[src/rtl/bus_demux_4_pkg.sv]
// Shared core types for the memory-path request demux: data width, target count
// and the demux FSM encoding.
package riscv_pkg;
  localparam int XLEN    = 32;
  localparam int NUM_TGT = 4;
  localparam int BE_W    = XLEN/8;

  typedef enum logic [1:0] {IDLE, REQ, WAIT, RESP} demux_state_e;
endpackage

[src/rtl/bus_demux_4_if.sv]
// Core-side request/response and per-target bus signals of the 1:4 demux.
// slave = the demux itself, master = the core plus targets around it.
interface bus_demux_4_if;
  import riscv_pkg::*;

  logic                            req_valid_i;
  logic                            req_ready_o;
  logic [XLEN-1:0]                 req_addr_i;
  logic                            req_we_i;
  logic [XLEN-1:0]                 req_wdata_i;
  logic [BE_W-1:0]                 req_be_i;
  logic                            resp_valid_o;
  logic [XLEN-1:0]                 resp_rdata_o;
  logic                            resp_err_o;
  logic [NUM_TGT-1:0]              tgt_req_valid_o;
  logic [NUM_TGT-1:0]              tgt_req_ready_i;
  logic [XLEN-1:0]                 tgt_addr_o;
  logic [XLEN-1:0]                 tgt_wdata_o;
  logic                            tgt_we_o;
  logic [BE_W-1:0]                 tgt_be_o;
  logic [NUM_TGT-1:0]              tgt_resp_valid_i;
  logic [NUM_TGT-1:0][XLEN-1:0]    tgt_resp_rdata_i;

  modport slave (
    input  req_valid_i, req_addr_i, req_we_i, req_wdata_i, req_be_i,
           tgt_req_ready_i, tgt_resp_valid_i, tgt_resp_rdata_i,
    output req_ready_o, resp_valid_o, resp_rdata_o, resp_err_o,
           tgt_req_valid_o, tgt_addr_o, tgt_wdata_o, tgt_we_o, tgt_be_o
  );

  modport master (
    output req_valid_i, req_addr_i, req_we_i, req_wdata_i, req_be_i,
           tgt_req_ready_i, tgt_resp_valid_i, tgt_resp_rdata_i,
    input  req_ready_o, resp_valid_o, resp_rdata_o, resp_err_o,
           tgt_req_valid_o, tgt_addr_o, tgt_wdata_o, tgt_we_o, tgt_be_o
  );
endinterface

[src/rtl/bus_demux_4_decode.sv]
// Address region decoder: per-region masked compare, lowest matching index wins.
module addr_region_decode import riscv_pkg::*; (
  input  logic [XLEN-1:0]              addr_i,
  input  logic [NUM_TGT-1:0][XLEN-1:0] base_i,
  input  logic [NUM_TGT-1:0][XLEN-1:0] mask_i,
  output logic                         hit_o,
  output logic [1:0]                   sel_o
);
  logic [NUM_TGT-1:0] match;

  for (genvar k = 0; k < NUM_TGT; k++) begin : g_match
    assign match[k] = ((addr_i & mask_i[k]) == (base_i[k] & mask_i[k]));
  end

  // Walk downwards so the lowest matching region overrides any higher one.
  always_comb begin
    hit_o = |match;
    sel_o = '0;
    for (int k = NUM_TGT-1; k >= 0; k--) begin
      if (match[k]) sel_o = 2'(k);
    end
  end
endmodule

[src/rtl/bus_demux_4.sv]
// Single-outstanding 1:4 request router: latches one core request, forwards it to
// the decoded target, returns its response or an error on no-hit / timeout.
module bus_demux_4 import riscv_pkg::*; #(
  parameter logic [XLEN-1:0] BASE0   = 32'h0000_0000,
  parameter logic [XLEN-1:0] BASE1   = 32'h1000_0000,
  parameter logic [XLEN-1:0] BASE2   = 32'h2000_0000,
  parameter logic [XLEN-1:0] BASE3   = 32'h3000_0000,
  parameter logic [XLEN-1:0] MASK0   = 32'hF000_0000,
  parameter logic [XLEN-1:0] MASK1   = 32'hF000_0000,
  parameter logic [XLEN-1:0] MASK2   = 32'hF000_0000,
  parameter logic [XLEN-1:0] MASK3   = 32'hF000_0000,
  parameter int              TIMEOUT = 64
) (
  input  logic          clk_i,
  input  logic          rst_ni,
  bus_demux_4_if.slave  bus
);
  localparam int              CNT_W   = $clog2(TIMEOUT+1);
  localparam logic [CNT_W-1:0] CNT_MAX = CNT_W'(TIMEOUT);
  localparam logic [CNT_W-1:0] TO_LAST = CNT_W'(TIMEOUT-1);

  demux_state_e    state_q, state_d;
  logic [1:0]      sel_q, sel_d;
  logic [XLEN-1:0] addr_q, addr_d, wdata_q, wdata_d, rdata_q, rdata_d;
  logic            we_q, we_d, err_q, err_d;
  logic [BE_W-1:0] be_q, be_d;
  logic [CNT_W-1:0] cnt_q, cnt_d;

  logic [NUM_TGT-1:0][XLEN-1:0] bases, masks;
  logic            dec_hit;
  logic [1:0]      dec_sel;
  logic            sel_rdy, sel_rsp, timed_out;

  assign bases = {BASE3, BASE2, BASE1, BASE0};
  assign masks = {MASK3, MASK2, MASK1, MASK0};

  addr_region_decode u_decode (
    .addr_i (bus.req_addr_i),
    .base_i (bases),
    .mask_i (masks),
    .hit_o  (dec_hit),
    .sel_o  (dec_sel)
  );

  assign sel_rdy   = bus.tgt_req_ready_i[sel_q];
  assign sel_rsp   = bus.tgt_resp_valid_i[sel_q];
  assign timed_out = (cnt_q >= TO_LAST);

  always_comb begin
    state_d = state_q;
    sel_d   = sel_q;
    addr_d  = addr_q;
    wdata_d = wdata_q;
    we_d    = we_q;
    be_d    = be_q;
    rdata_d = rdata_q;
    err_d   = err_q;
    cnt_d   = cnt_q;

    if ((state_q == REQ || state_q == WAIT) && cnt_q != CNT_MAX) cnt_d = cnt_q + 1'b1;

    unique case (state_q)
      IDLE: begin
        if (bus.req_valid_i) begin
          addr_d  = bus.req_addr_i;
          wdata_d = bus.req_wdata_i;
          we_d    = bus.req_we_i;
          be_d    = bus.req_be_i;
          cnt_d   = '0;
          if (dec_hit) begin
            sel_d   = dec_sel;
            state_d = REQ;
          end else begin
            rdata_d = '0;
            err_d   = 1'b1;
            state_d = RESP;
          end
        end
      end
      // A real response is checked before the timeout so it wins a same-cycle tie.
      REQ: begin
        if (sel_rdy && sel_rsp) begin
          rdata_d = bus.tgt_resp_rdata_i[sel_q];
          err_d   = 1'b0;
          state_d = RESP;
        end else if (timed_out) begin
          rdata_d = '0;
          err_d   = 1'b1;
          state_d = RESP;
        end else if (sel_rdy) begin
          state_d = WAIT;
        end
      end
      WAIT: begin
        if (sel_rsp) begin
          rdata_d = bus.tgt_resp_rdata_i[sel_q];
          err_d   = 1'b0;
          state_d = RESP;
        end else if (timed_out) begin
          rdata_d = '0;
          err_d   = 1'b1;
          state_d = RESP;
        end
      end
      RESP:    state_d = IDLE;
      default: state_d = IDLE;
    endcase
  end

  always_ff @(posedge clk_i or negedge rst_ni) begin
    if (!rst_ni) begin
      state_q <= IDLE;
      sel_q   <= '0;
      addr_q  <= '0;
      wdata_q <= '0;
      we_q    <= 1'b0;
      be_q    <= '0;
      rdata_q <= '0;
      err_q   <= 1'b0;
      cnt_q   <= '0;
    end else begin
      state_q <= state_d;
      sel_q   <= sel_d;
      addr_q  <= addr_d;
      wdata_q <= wdata_d;
      we_q    <= we_d;
      be_q    <= be_d;
      rdata_q <= rdata_d;
      err_q   <= err_d;
      cnt_q   <= cnt_d;
    end
  end

  always_comb begin
    bus.tgt_req_valid_o = '0;
    if (state_q == REQ) bus.tgt_req_valid_o[sel_q] = 1'b1;
  end

  assign bus.req_ready_o  = (state_q == IDLE);
  assign bus.resp_valid_o = (state_q == RESP);
  assign bus.resp_rdata_o = rdata_q;
  assign bus.resp_err_o   = err_q;
  assign bus.tgt_addr_o   = addr_q;
  assign bus.tgt_wdata_o  = wdata_q;
  assign bus.tgt_we_o     = we_q;
  assign bus.tgt_be_o     = be_q;
endmodule

[src/flat_wrapper.sv]
// flat-port wrapper written by rule: the top's interface ports become plain ports
module bus_demux_4_flat import riscv_pkg::*;
#(
  parameter logic [XLEN-1:0] BASE0   = 32'h0000_0000,
  parameter logic [XLEN-1:0] BASE1   = 32'h1000_0000,
  parameter logic [XLEN-1:0] BASE2   = 32'h2000_0000,
  parameter logic [XLEN-1:0] BASE3   = 32'h3000_0000,
  parameter logic [XLEN-1:0] MASK0   = 32'hF000_0000,
  parameter logic [XLEN-1:0] MASK1   = 32'hF000_0000,
  parameter logic [XLEN-1:0] MASK2   = 32'hF000_0000,
  parameter logic [XLEN-1:0] MASK3   = 32'hF000_0000,
  parameter int              TIMEOUT = 64
)
  (clk_i, rst_ni, bus_req_valid_i, bus_req_addr_i, bus_req_we_i, bus_req_wdata_i, bus_req_be_i, bus_tgt_req_ready_i, bus_tgt_resp_valid_i, bus_tgt_resp_rdata_i, bus_req_ready_o, bus_resp_valid_o, bus_resp_rdata_o, bus_resp_err_o, bus_tgt_req_valid_o, bus_tgt_addr_o, bus_tgt_wdata_o, bus_tgt_we_o, bus_tgt_be_o);
  bus_demux_4_if bus_i ();
  input  logic clk_i;
  input  logic rst_ni;
  input wire logic [$bits(bus_i.req_valid_i)-1:0] bus_req_valid_i;
  input wire logic [$bits(bus_i.req_addr_i)-1:0] bus_req_addr_i;
  input wire logic [$bits(bus_i.req_we_i)-1:0] bus_req_we_i;
  input wire logic [$bits(bus_i.req_wdata_i)-1:0] bus_req_wdata_i;
  input wire logic [$bits(bus_i.req_be_i)-1:0] bus_req_be_i;
  input wire logic [$bits(bus_i.tgt_req_ready_i)-1:0] bus_tgt_req_ready_i;
  input wire logic [$bits(bus_i.tgt_resp_valid_i)-1:0] bus_tgt_resp_valid_i;
  input wire logic [$bits(bus_i.tgt_resp_rdata_i)-1:0] bus_tgt_resp_rdata_i;
  output wire logic [$bits(bus_i.req_ready_o)-1:0] bus_req_ready_o;
  output wire logic [$bits(bus_i.resp_valid_o)-1:0] bus_resp_valid_o;
  output wire logic [$bits(bus_i.resp_rdata_o)-1:0] bus_resp_rdata_o;
  output wire logic [$bits(bus_i.resp_err_o)-1:0] bus_resp_err_o;
  output wire logic [$bits(bus_i.tgt_req_valid_o)-1:0] bus_tgt_req_valid_o;
  output wire logic [$bits(bus_i.tgt_addr_o)-1:0] bus_tgt_addr_o;
  output wire logic [$bits(bus_i.tgt_wdata_o)-1:0] bus_tgt_wdata_o;
  output wire logic [$bits(bus_i.tgt_we_o)-1:0] bus_tgt_we_o;
  output wire logic [$bits(bus_i.tgt_be_o)-1:0] bus_tgt_be_o;
  assign bus_i.req_valid_i = bus_req_valid_i;
  assign bus_i.req_addr_i = bus_req_addr_i;
  assign bus_i.req_we_i = bus_req_we_i;
  assign bus_i.req_wdata_i = bus_req_wdata_i;
  assign bus_i.req_be_i = bus_req_be_i;
  assign bus_i.tgt_req_ready_i = bus_tgt_req_ready_i;
  assign bus_i.tgt_resp_valid_i = bus_tgt_resp_valid_i;
  assign bus_i.tgt_resp_rdata_i = bus_tgt_resp_rdata_i;
  assign bus_req_ready_o = bus_i.req_ready_o;
  assign bus_resp_valid_o = bus_i.resp_valid_o;
  assign bus_resp_rdata_o = bus_i.resp_rdata_o;
  assign bus_resp_err_o = bus_i.resp_err_o;
  assign bus_tgt_req_valid_o = bus_i.tgt_req_valid_o;
  assign bus_tgt_addr_o = bus_i.tgt_addr_o;
  assign bus_tgt_wdata_o = bus_i.tgt_wdata_o;
  assign bus_tgt_we_o = bus_i.tgt_we_o;
  assign bus_tgt_be_o = bus_i.tgt_be_o;
  bus_demux_4 #(.BASE0(BASE0), .BASE1(BASE1), .BASE2(BASE2), .BASE3(BASE3), .MASK0(MASK0), .MASK1(MASK1), .MASK2(MASK2), .MASK3(MASK3), .TIMEOUT(TIMEOUT)) u_core (.clk_i(clk_i), .rst_ni(rst_ni), .bus(bus_i));
endmodule
[config.mk]
export PLATFORM = ihp-sg13g2
export DESIGN_NAME = bus_demux_4_flat
export DESIGN_NICKNAME = d
export VERILOG_FILES = /design/src/rtl/bus_demux_4_pkg.sv /design/src/rtl/bus_demux_4_if.sv /design/src/rtl/bus_demux_4_decode.sv /design/src/rtl/bus_demux_4.sv /design/src/flat_wrapper.sv
export SDC_FILE = /design/constraint.sdc
export NUM_CORES = 1
export LEC_CHECK = 0
export ABC_AREA = 1
export BUFFER_PORTS_ARGS = -buffer_cell sg13g2_buf_2
export CAP_MARGIN = 15
export CORE_ASPECT_RATIO = 0.6
export CORE_MARGIN = 24
export CORE_UTILIZATION = 49
export DETAILED_ROUTE_END_ITERATION = 16
export PLACE_DENSITY = 0.94
export SLEW_MARGIN = 20
export SYNTH_ARGS = -nofsm -noshare
export SYNTH_HDL_FRONTEND = slang
export SYNTH_SLANG_ARGS = --single-unit
[constraint.sdc]
create_clock -name clk_i -period 1.38 [get_ports clk_i]
set_input_delay 0.207 -clock clk_i [delete_from_list [all_inputs] [get_ports clk_i]]
set_output_delay 0.207 -clock clk_i [all_outputs]
set_load 0.05 [all_outputs]
==> results of run 1 <==
[final cells by class]
class	instances	area share, %
clock buffer	49	9.38
clock inverter	15	0.509
inverter	27	1.01
multi-input combinational	523	31.3
sequential	113	34.5
timing repair buffer	424	23.3
[synth_stat cells (all sizes together)]
cell / instances
o21ai: 9
nand3b: 1
nor4: 1
nand2: 192
nor2: 55
xnor2: 1
buf: 47
nor3: 37
nor2b: 9
mux2: 65
nand4: 3
inv: 27
nand3: 116
a21oi: 7
a22oi: 27
dfrbpq: 113
[registers in the layout, summed over array words and instances, names as in the netlist]
| register | cells |
|---|---|
| u_core.sel_q | 2 |
| u_core.cnt_q | 7 |
| u_core.bus.resp_err_o | 1 |
| u_core.bus.tgt_be_o | 4 |
| u_core.bus.tgt_we_o | 1 |
| u_core.bus.tgt_addr_o | 32 |
| u_core.bus.resp_rdata_o | 32 |
| u_core.bus.tgt_wdata_o | 32 |
| u_core.state_q | 2 |
[power by group through the flow]
stage	clock, mW	combinational, mW	sequential (mW)
floorplan	0	3.55	8.97
global placement	0	7.89	6.96
detailed placement	0	8.08	7.02
CTS	4.86	8.18	7.01
global route	5.04	8.90	7.14
finish	4.83	8.31	7.02
[critical path, delay by kind of cell (launching register included)]
| family | cells | cell delay (ns) |
|---|---|---|
| buffers and inverters | 3 | 0.48 |
| AO/OA/AOI/OAI | 1 | 0.10 |
| flip-flops | 1 | 0.22 |
| AND/OR/NAND/NOR | 4 | 0.40 |
[worst paths after layout]
| kind | start | endpoint | slack (ns) | depth (start not counted) |
|---|---|---|---|---|
| max | u_core.sel_q[1]$_DFFE_PN0P_ | u_core.bus.resp_rdata_o[21]$_DFFE_PN0P_ | 0.07 | 8 |
| min | bus_req_wdata_i[21] | u_core.bus.tgt_wdata_o[21]$_DFFE_PN0P_ | 0.04 | 2 |
| max reg2reg | u_core.sel_q[1]$_DFFE_PN0P_ | u_core.bus.resp_rdata_o[21]$_DFFE_PN0P_ | 0.07 | 8 |
| min reg2reg | u_core.bus.resp_err_o$_DFFE_PN0P_ | u_core.bus.resp_err_o$_DFFE_PN0P_ | 0.30 | 2 |
| max in group asynchronous | rst_ni | u_core.bus.tgt_addr_o[13]$_DFFE_PN0P_ | 0.85 | 3 |
| min in group asynchronous | rst_ni | u_core.bus.tgt_addr_o[16]$_DFFE_PN0P_ | 0.09 | 1 |
[metal layers]
metal / part of all wire [%] / GRT usage, %
Metal5: 0.26 / 0
Metal3: 47 / 18.9
Metal4: 4.1 / 0.357
Metal2: 49 / 26.5
[repair_timing]
action	4_1_cts	5_1_grt
pin swaps	0	1
gates resized for setup	2	12
setup buffers	0	5
gates cloned	0	0
endpoints found under the setup margin	4	34
[through the flow]
stage	total power [mW]	utilization, %	area [um^2]	hold slack, ns
2_1_floorplan	12.5	-	11200	0.275
4_1_cts	20.0	72.3	16000	0.0105
5_1_grt	21.1	72.6	16000	0.0109
6_report	20.2	72.6	16000	0.0384
3_3_place_gp	14.9	65.1	14400	0.278
3_5_place_dp	15.1	65.1	14400	0.289
[kinds of logic after synthesis]
family          synth area share [%]
simple gates                    30.1
flops                           49.6
buf+inv                         5.64
mux                             10.6
compound gates                  4.02
xor+xnor                       0.130
==> metrics.yaml, run 1 <==
wl_metal3_um: 16400
grt_max_degree: 17
drv_fanout: 1
insertion_delay_ns: 0.36
min_path_type: "input pin to register"
path_clk_slew_ns: 0.02
synth_warnings: 1
drt-initial-drc-count: 508
cap_violations: 0
drc: 0
violations: "fanout limit"
metal2_length_um: 17100
p_sw_mw: 7.44
syn_to_final_growth_pct: 43.6
relSlewSlack_pct: 89.8
path_class: "register to register"
final_cell_mix: "339 x buf_2, 185 x nand2_1, 116 x nand3_1, 111 x dfrbpq_1, 82 x buf_1"
finalCritPeriodShare_pct: 95.1
cts_buffers: 49
taps: 0
leakage_nw: 520
maxSlewViolCount: 0
yosysTopAreaCell: "dfrbpq_1"
arrival_ns: 1.55
synth_nets: 918
regArea_um2: 5540
via_per_inst: 5.81
place_inst: 1082
wl_metal4_um: 1440
worstMarginPinSlew_ns: 0.257
mostFrequentLayoutCell: "buf_2"
grt_setup_unrepaired: "no"
drive_above_1_share_pct: 36.0
htreeDepth: 5
critPathMaxFanout: 8
pwr-share-seq_pct: 34.8
synth_top_area_share_pct: 49.6
end_kind: "register"
cts.sinks: 113
slowest_delay_ns: 0.22
ant_nets: 0
vias: 6687
pwr-share-comb_pct: 41.2
cts_tree: "done"
start_util_pct: 50.6
pin_count: 316
layout_min_cycle_time_ns: 1.31
synth-seq-cells: 113
drtPass1Iterations: 5
port_buffers: 315
cp-start-kind: "register"
avgSynthCellArea_um2: 15.7
skew_ns: 0.00884
design.die.area_um2: 40100
clkPwrFrac_pct: 23.9
power_density_nw_per_um2: 1260
hold_viol_final: 0
required_ns: 1.62
fin_ws_ns: 0.0671
grt_pass1_wl_um: 51500
worstPathCellList: "buf_1 > nor2_2 > buf_1 > buf_2 > a22oi_1 > nand2_1 > nand3_1 > nand2_1"
intPower_mw: 12.7
overflow: 0
fp.coreArea_um2: 22100
cts-root-buf: "buf_8"
yosysUniqueCellTypes: 25
fillers: 984
netlist_top_cells_area: "dfrbpq_1 50%, nand2_1 12%, mux2_1 11%"
place_hpwl_um: 28000
place_ws_ns: 0.00391
cts_hold_buffers: 0
fmax_mhz: 762
clk_path_buf_depth: 3
yosysSeqAreaShare_pct: 49.6
setup_viol: 0
fin_setup_tns_ns: 0
final_nets: 1346
die_h_um: 165
ir_worst_vdd_v: 0.0453
cp_slowest_cell: "dfrbpq_2"
instances_no_fill: 1151
wl_um: 35000
grt_usage_pct: 11.2
syn_inst: 710
status: "finished with violations"
grt_pass1_vias: 6957
routedWlPerCell_um: 30.4
switching_share_pct: 36.9
gp_congestion: 0.608
n_antenna_cell: 0
multi_input_area_um2: 5020
core.rowCount: 30
netlist_area_um2: 11200
chipWidth_um: 243
antenna_found_initial: 0
Power figures use the tool's default switching activity.
==> run 2, diff against run 1 <==
Settings changed: CORE_UTILIZATION 49 to 50, CTS_BUF_LIST from default to sg13g2_buf_8, PLACE_DENSITY 0.94 to 0.95.
==> run 2 against run 1 <==
  * The flow still finishes with violations (fanout limit)
  * Non-clock buffer count fell by 3
  * Design area fell by 2.1%
  * Critical path type unchanged
  * Highest routed layer unchanged
  * Register-to-register slack got worse by 0.03 ns
==> metrics.yaml, run 2 (synthesis gave the netlist of run 1 again) <==
overflow: 0
htreeDepth: 5
chipWidth_um: 241
cts_tree: "done"
drt-initial-drc-count: 711
clk_path_buf_depth: 3
path_buf_inv: 4
worstPathCellList: "inv_4 > nor2_2 > buf_2 > buf_2 > buf_1 > nand2_1 > nand4_1 > nand3_1 > nand2_1"
r2r_cells: 9
layout_min_cycle_time_ns: 1.34
pin_count: 316
final_cell_mix: "342 x buf_2, 186 x nand2_1, 116 x nand3_1, 111 x dfrbpq_1, 74 x buf_1"
drc: 0
wl_um: 36300
relSlewSlack_pct: 89.5
n_antenna_cell: 0
cp-start-kind: "register"
instances_no_fill: 1148
ant_nets: 0
final_nets: 1343
cap_violations: 0
grt_pass1_vias: 6905
start_util_pct: 52.8
path_class: "register to register"
power_density_nw_per_um2: 1230
fillers: 895
skew_ns: 0.0135
grt_pass1_wl_um: 52500
taps: 0
routedWlPerCell_um: 31.6
gp_congestion: 0.643
grt_setup_unrepaired: "yes"
r2r_slack_ns: 0.04
leakage_nw: 479
power.total_mw: 19.3
hold_slack_ns: 0.102
cts-root-buf: "buf_8"
end_kind: "register"
mostFrequentLayoutCell: "buf_2"
finalCritPeriodShare_pct: 97.1
drive_above_1_share_pct: 36.3
path_clk_slew_ns: 0.02
maxSlewViolCount: 0
insertion_delay_ns: 0.30
wl_metal4_um: 1340
place_hpwl_um: 29300
cts_buffers: 49
critPathMaxFanout: 8
syn_to_final_growth_pct: 40.5
required_ns: 1.55
grt_usage_pct: 11.8
core.rowCount: 29
slowest_delay_ns: 0.24
drv_fanout: 1
cp_slowest_cell: "dfrbpq_2"
hp-start: "bus_req_wdata_i[12]"
timing.rr.end: "u_core.bus.resp_rdata_o[28]$_DFFE_PN0P_"
fmax_mhz: 746
path_delay_family: "simple AND/OR/NAND/NOR gates"
status: "finished with violations"
hold_viol_final: 0
fp.coreArea_um2: 21200
rr_startpoint: "u_core.sel_q[0]$_DFFE_PN0P_"
setup_viol: 0
place_inst: 1082
holdPathEnd: "u_core.bus.tgt_wdata_o[12]$_DFFE_PN0P_"
violations: "fanout limit"
arrival_ns: 1.51
min_path_type: "input pin to register"
via_per_inst: 5.92
fin_ws_ns: 0.0403
port_buffers: 315
wl_metal3_um: 16800
whs_path_depth: 2
drtPass1Iterations: 5
metal2_length_um: 18100
grt_max_degree: 17
place_ws_ns: 0.00308
worstMarginPinSlew_ns: 0.264
die_h_um: 164
vias: 6800
cts.sinks: 113
design.die.area_um2: 39500
ir_worst_vdd_v: 0.0379
antenna_found_initial: 0
final_util_pct: 74.2
==> run 2: cell types whose count changed in the layout (fill, tap and decap cells not counted), sizes merged <==
cell  previous run  this run
buf            473       470
==> run 2: worst reg2reg max path: cells and delay by family (launching register included) <==
kind	cells	stage delay, ns
buffers and inverters	4	0.47
and+or+nand+nor	5	0.50
DFF	1	0.24
==> run 2: area by class of cell <==
cell class,instances,area (um^2),area share (%)
clock buffers,49,1160,7.36
inverters,27,161,1.03
repair buffers,421,3750,23.9
clock inverters,15,81.6,0.520
multi-input cells,523,5010,31.9
flip-flops and latches,113,5540,35.3
==> run 2: stage by stage <==
step	instance area [um^2]	setup TNS, ns
after floorplan	11200	0
after global placement	14400	0
after detailed placement	14400	0
after CTS	15700	0
after global routing	15700	-0.0763
final	15700	0
==> run 2: how the worst max path moves through the flow <==
stage / start / to / slack, ns / cells after the start
after floorplan: u_core.state_q[1]$_DFFE_PN0P_ / u_core.bus.resp_rdata_o[28]$_DFFE_PN0P_ / 0.10 / 8
after global placement: u_core.sel_q[0]$_DFFE_PN0P_ / u_core.bus.resp_rdata_o[12]$_DFFE_PN0P_ / 0.07 / 9
after detailed placement: u_core.sel_q[0]$_DFFE_PN0P_ / u_core.bus.resp_rdata_o[11]$_DFFE_PN0P_ / 0.003 / 9
after CTS: u_core.sel_q[0]$_DFFE_PN0P_ / u_core.bus.resp_rdata_o[11]$_DFFE_PN0P_ / 0.005 / 9
after global routing: u_core.cnt_q[1]$_DFF_PN0_ / u_core.bus.resp_rdata_o[20]$_DFFE_PN0P_ / -0.03 / 8
final: u_core.sel_q[0]$_DFFE_PN0P_ / u_core.bus.resp_rdata_o[28]$_DFFE_PN0P_ / 0.04 / 9
==> run 2: timing repair <==
item                       4_1_cts  5_1_grt
resized for setup                1       13
hold endpoints to repair         0        0
hold buffers                     0        0
setup endpoints to repair        1       32
setup buffers                    0        2
pin swaps                        0        2
==> run 2: power by group <==
group          switching [mW]  internal [mW]
Clock                    1.25           2.62
Combinational            5.53           2.81
Sequential              0.600           6.45
Total                    7.38           11.9
==> run 2: routing by layer <==
metal	GRT usage [%]	up-vias	part of all wire (%)
Metal1	-	3358	-
Metal2	28.7	3190	50
Metal3	19.4	244	46
Metal4	0.225	8	3.7
Metal5	0	-	0.061
==> run 3, diff against run 2 <==
Settings changed: REMOVE_ABC_BUFFERS from default to 1.
==> run 3 against run 2 <==
  * The run still ends with fanout limit unresolved
  * Maximum frequency grew 4.9%
  * Count of clock-buffer cells in the layout stayed put
  * Die area did not move
  * Cell count increased by 0.61%
  * Critical path depth is the same
  * Wire length shrank 0.95%
  * Combinational power rose by 1%
==> metrics.yaml, run 3 (synthesis gave the netlist of run 1 again) <==
status: "finished with violations"
violations: "fanout limit"
insertion_delay_ns: 0.30
switching_share_pct: 38.1
gp_congestion: 0.634
timing.rr.end: "u_core.bus.resp_rdata_o[0]$_DFFE_PN0P_"
fp.coreArea_um2: 21200
r2r_cells: 9
n_antenna_cell: 0
pwr-share-comb_pct: 43.7
core.rowCount: 29
rr_startpoint: "u_core.sel_q[1]$_DFFE_PN0P_"
pwr-share-seq_pct: 36.4
arrival_ns: 1.45
start_util_pct: 52.8
cp-start-kind: "register"
final_util_pct: 74.6
cap_violations: 0
die_h_um: 164
grt_pass1_vias: 7068
finalCritPeriodShare_pct: 92.5
chipWidth_um: 241
dpl-instance-area_um2: 14500
required_ns: 1.55
min_path_type: "input pin to register"
final_area_um2: 15800
ant_nets: 0
end_kind: "register"
p_sw_mw: 7.37
power_density_nw_per_um2: 1220
leakage_nw: 470
port_buffers: 315
drt-initial-drc-count: 435
wl_um: 35900
overflow: 0
cts_buffers: 49
drive_above_1_share_pct: 37.2
path_clk_slew_ns: 0.03
r2r_slack_ns: 0.10
hp-start: "bus_req_addr_i[30]"
grt_setup_unrepaired: "no"
setup_viol: 0
clk_path_buf_depth: 3
final_cell_mix: "352 x buf_2, 185 x nand2_1, 116 x nand3_1, 111 x dfrbpq_1, 70 x buf_1"
power.total_mw: 19.3
layout_min_cycle_time_ns: 1.28
grt_max_degree: 17
cts_tree: "done"
relSlewSlack_pct: 89.5
cts-root-buf: "buf_8"
skew_ns: 0.0130
drtPass1Iterations: 4
place_hpwl_um: 28500
path_class: "register to register"
grt_pass1_wl_um: 52300
taps: 0
worstMarginPinSlew_ns: 0.262
fmax_mhz: 783
critPathMaxFanout: 8
syn_to_final_growth_pct: 41.3
holdPathEnd: "u_core.bus.tgt_addr_o[30]$_DFFE_PN0P_"
instances_no_fill: 1155
pin_count: 316
via_per_inst: 5.88
hold_viol_final: 0
clkPwrFrac_pct: 20.0
place_inst: 1087
final_nets: 1350
grt_usage_pct: 11.6
htreeDepth: 5
drc: 0
whs_path_depth: 3
maxSlewViolCount: 0
antenna_found_initial: 0
mostFrequentLayoutCell: "buf_2"
hold_slack_ns: 0.104
ir_worst_vdd_v: 0.0241
intPower_mw: 12.0
vias: 6793
cts.sinks: 113
design.die.area_um2: 39500
drv_fanout: 1
routedWlPerCell_um: 31.1
## run 3: cell count changes in the layout (fill, tap and decap cells not counted), sizes merged
cell	delta
buf	+7
## run 3: worst max path at each step
stage / startpoint / slack, ns / to / cells after the start
after floorplan: u_core.state_q[1]$_DFFE_PN0P_ / -1.73 / u_core.sel_q[0]$_DFFE_PN0P_ / 5
after global placement: u_core.sel_q[1]$_DFFE_PN0P_ / 0.09 / u_core.bus.resp_rdata_o[13]$_DFFE_PN0P_ / 10
after detailed placement: u_core.state_q[0]$_DFFE_PN0P_ / 0.01 / u_core.bus.resp_rdata_o[20]$_DFFE_PN0P_ / 9
after CTS: u_core.sel_q[1]$_DFFE_PN0P_ / 0.009 / u_core.bus.resp_rdata_o[0]$_DFFE_PN0P_ / 9
after global routing: u_core.sel_q[1]$_DFFE_PN0P_ / 0.001 / u_core.bus.resp_rdata_o[6]$_DFFE_PN0P_ / 9
final: u_core.sel_q[1]$_DFFE_PN0P_ / 0.10 / u_core.bus.resp_rdata_o[0]$_DFFE_PN0P_ / 9
## run 3: final cells by class
cell class / instances / area (um^2)
timing repair buffer: 428 / 3830
multi-input combinational: 523 / 5010
fill: 922 / 5370
clock buffer: 49 / 1160
inverter: 27 / 163
clock inverter: 15 / 81.6
sequential: 113 / 5540
## run 3: worst max-delay path, stage by stage (launching register included)
cell and delay, ns:
dfrbpq_2 0.22, nor2_2 0.14, buf_1 0.20, buf_2 0.18, nand2_1 0.07, nand2_1 0.04, nor2_1 0.06, nand3_1 0.06
nand3_1 0.11, nand3_1 0.06
## run 3: power groups by stage
stage          sequential (mW)  combinational (mW)  clock [mW]
2_1_floorplan             9.06                3.20           0
3_3_place_gp              6.96                7.95           0
3_5_place_dp              7.01                8.17           0
4_1_cts                   7.02                8.26        3.87
5_1_grt                   7.15                8.98        4.05
6_report                  7.03                8.44        3.86
## run 3: metal layers
metal   routed length, um  vias to the layer above  track usage, %  part of all wire [%]
Metal5                 27                        -               0                 0.075
Metal4               1430                        2           0.439                   4.0
Metal3              16700                      244            19.5                    46
Metal2              17800                     3185            27.6                    50
Metal1                  -                     3362               -                     -
## run 3: timing repair
action,in CTS,in global routing
pin swaps,0,1
hold buffers,0,0
resized for setup,2,15
setup buffers,0,4
endpoints found under the setup margin,1,29
## run 3: metrics by stage
step | TNS, ns | worst slack, ns
2_1_floorplan | -126.85 | -1.73
3_3_place_gp | 0 | 0.0866
3_5_place_dp | 0 | 0.0149
4_1_cts | 0 | 0.00913
5_1_grt | 0 | 0.00109
6_report | 0 | 0.103
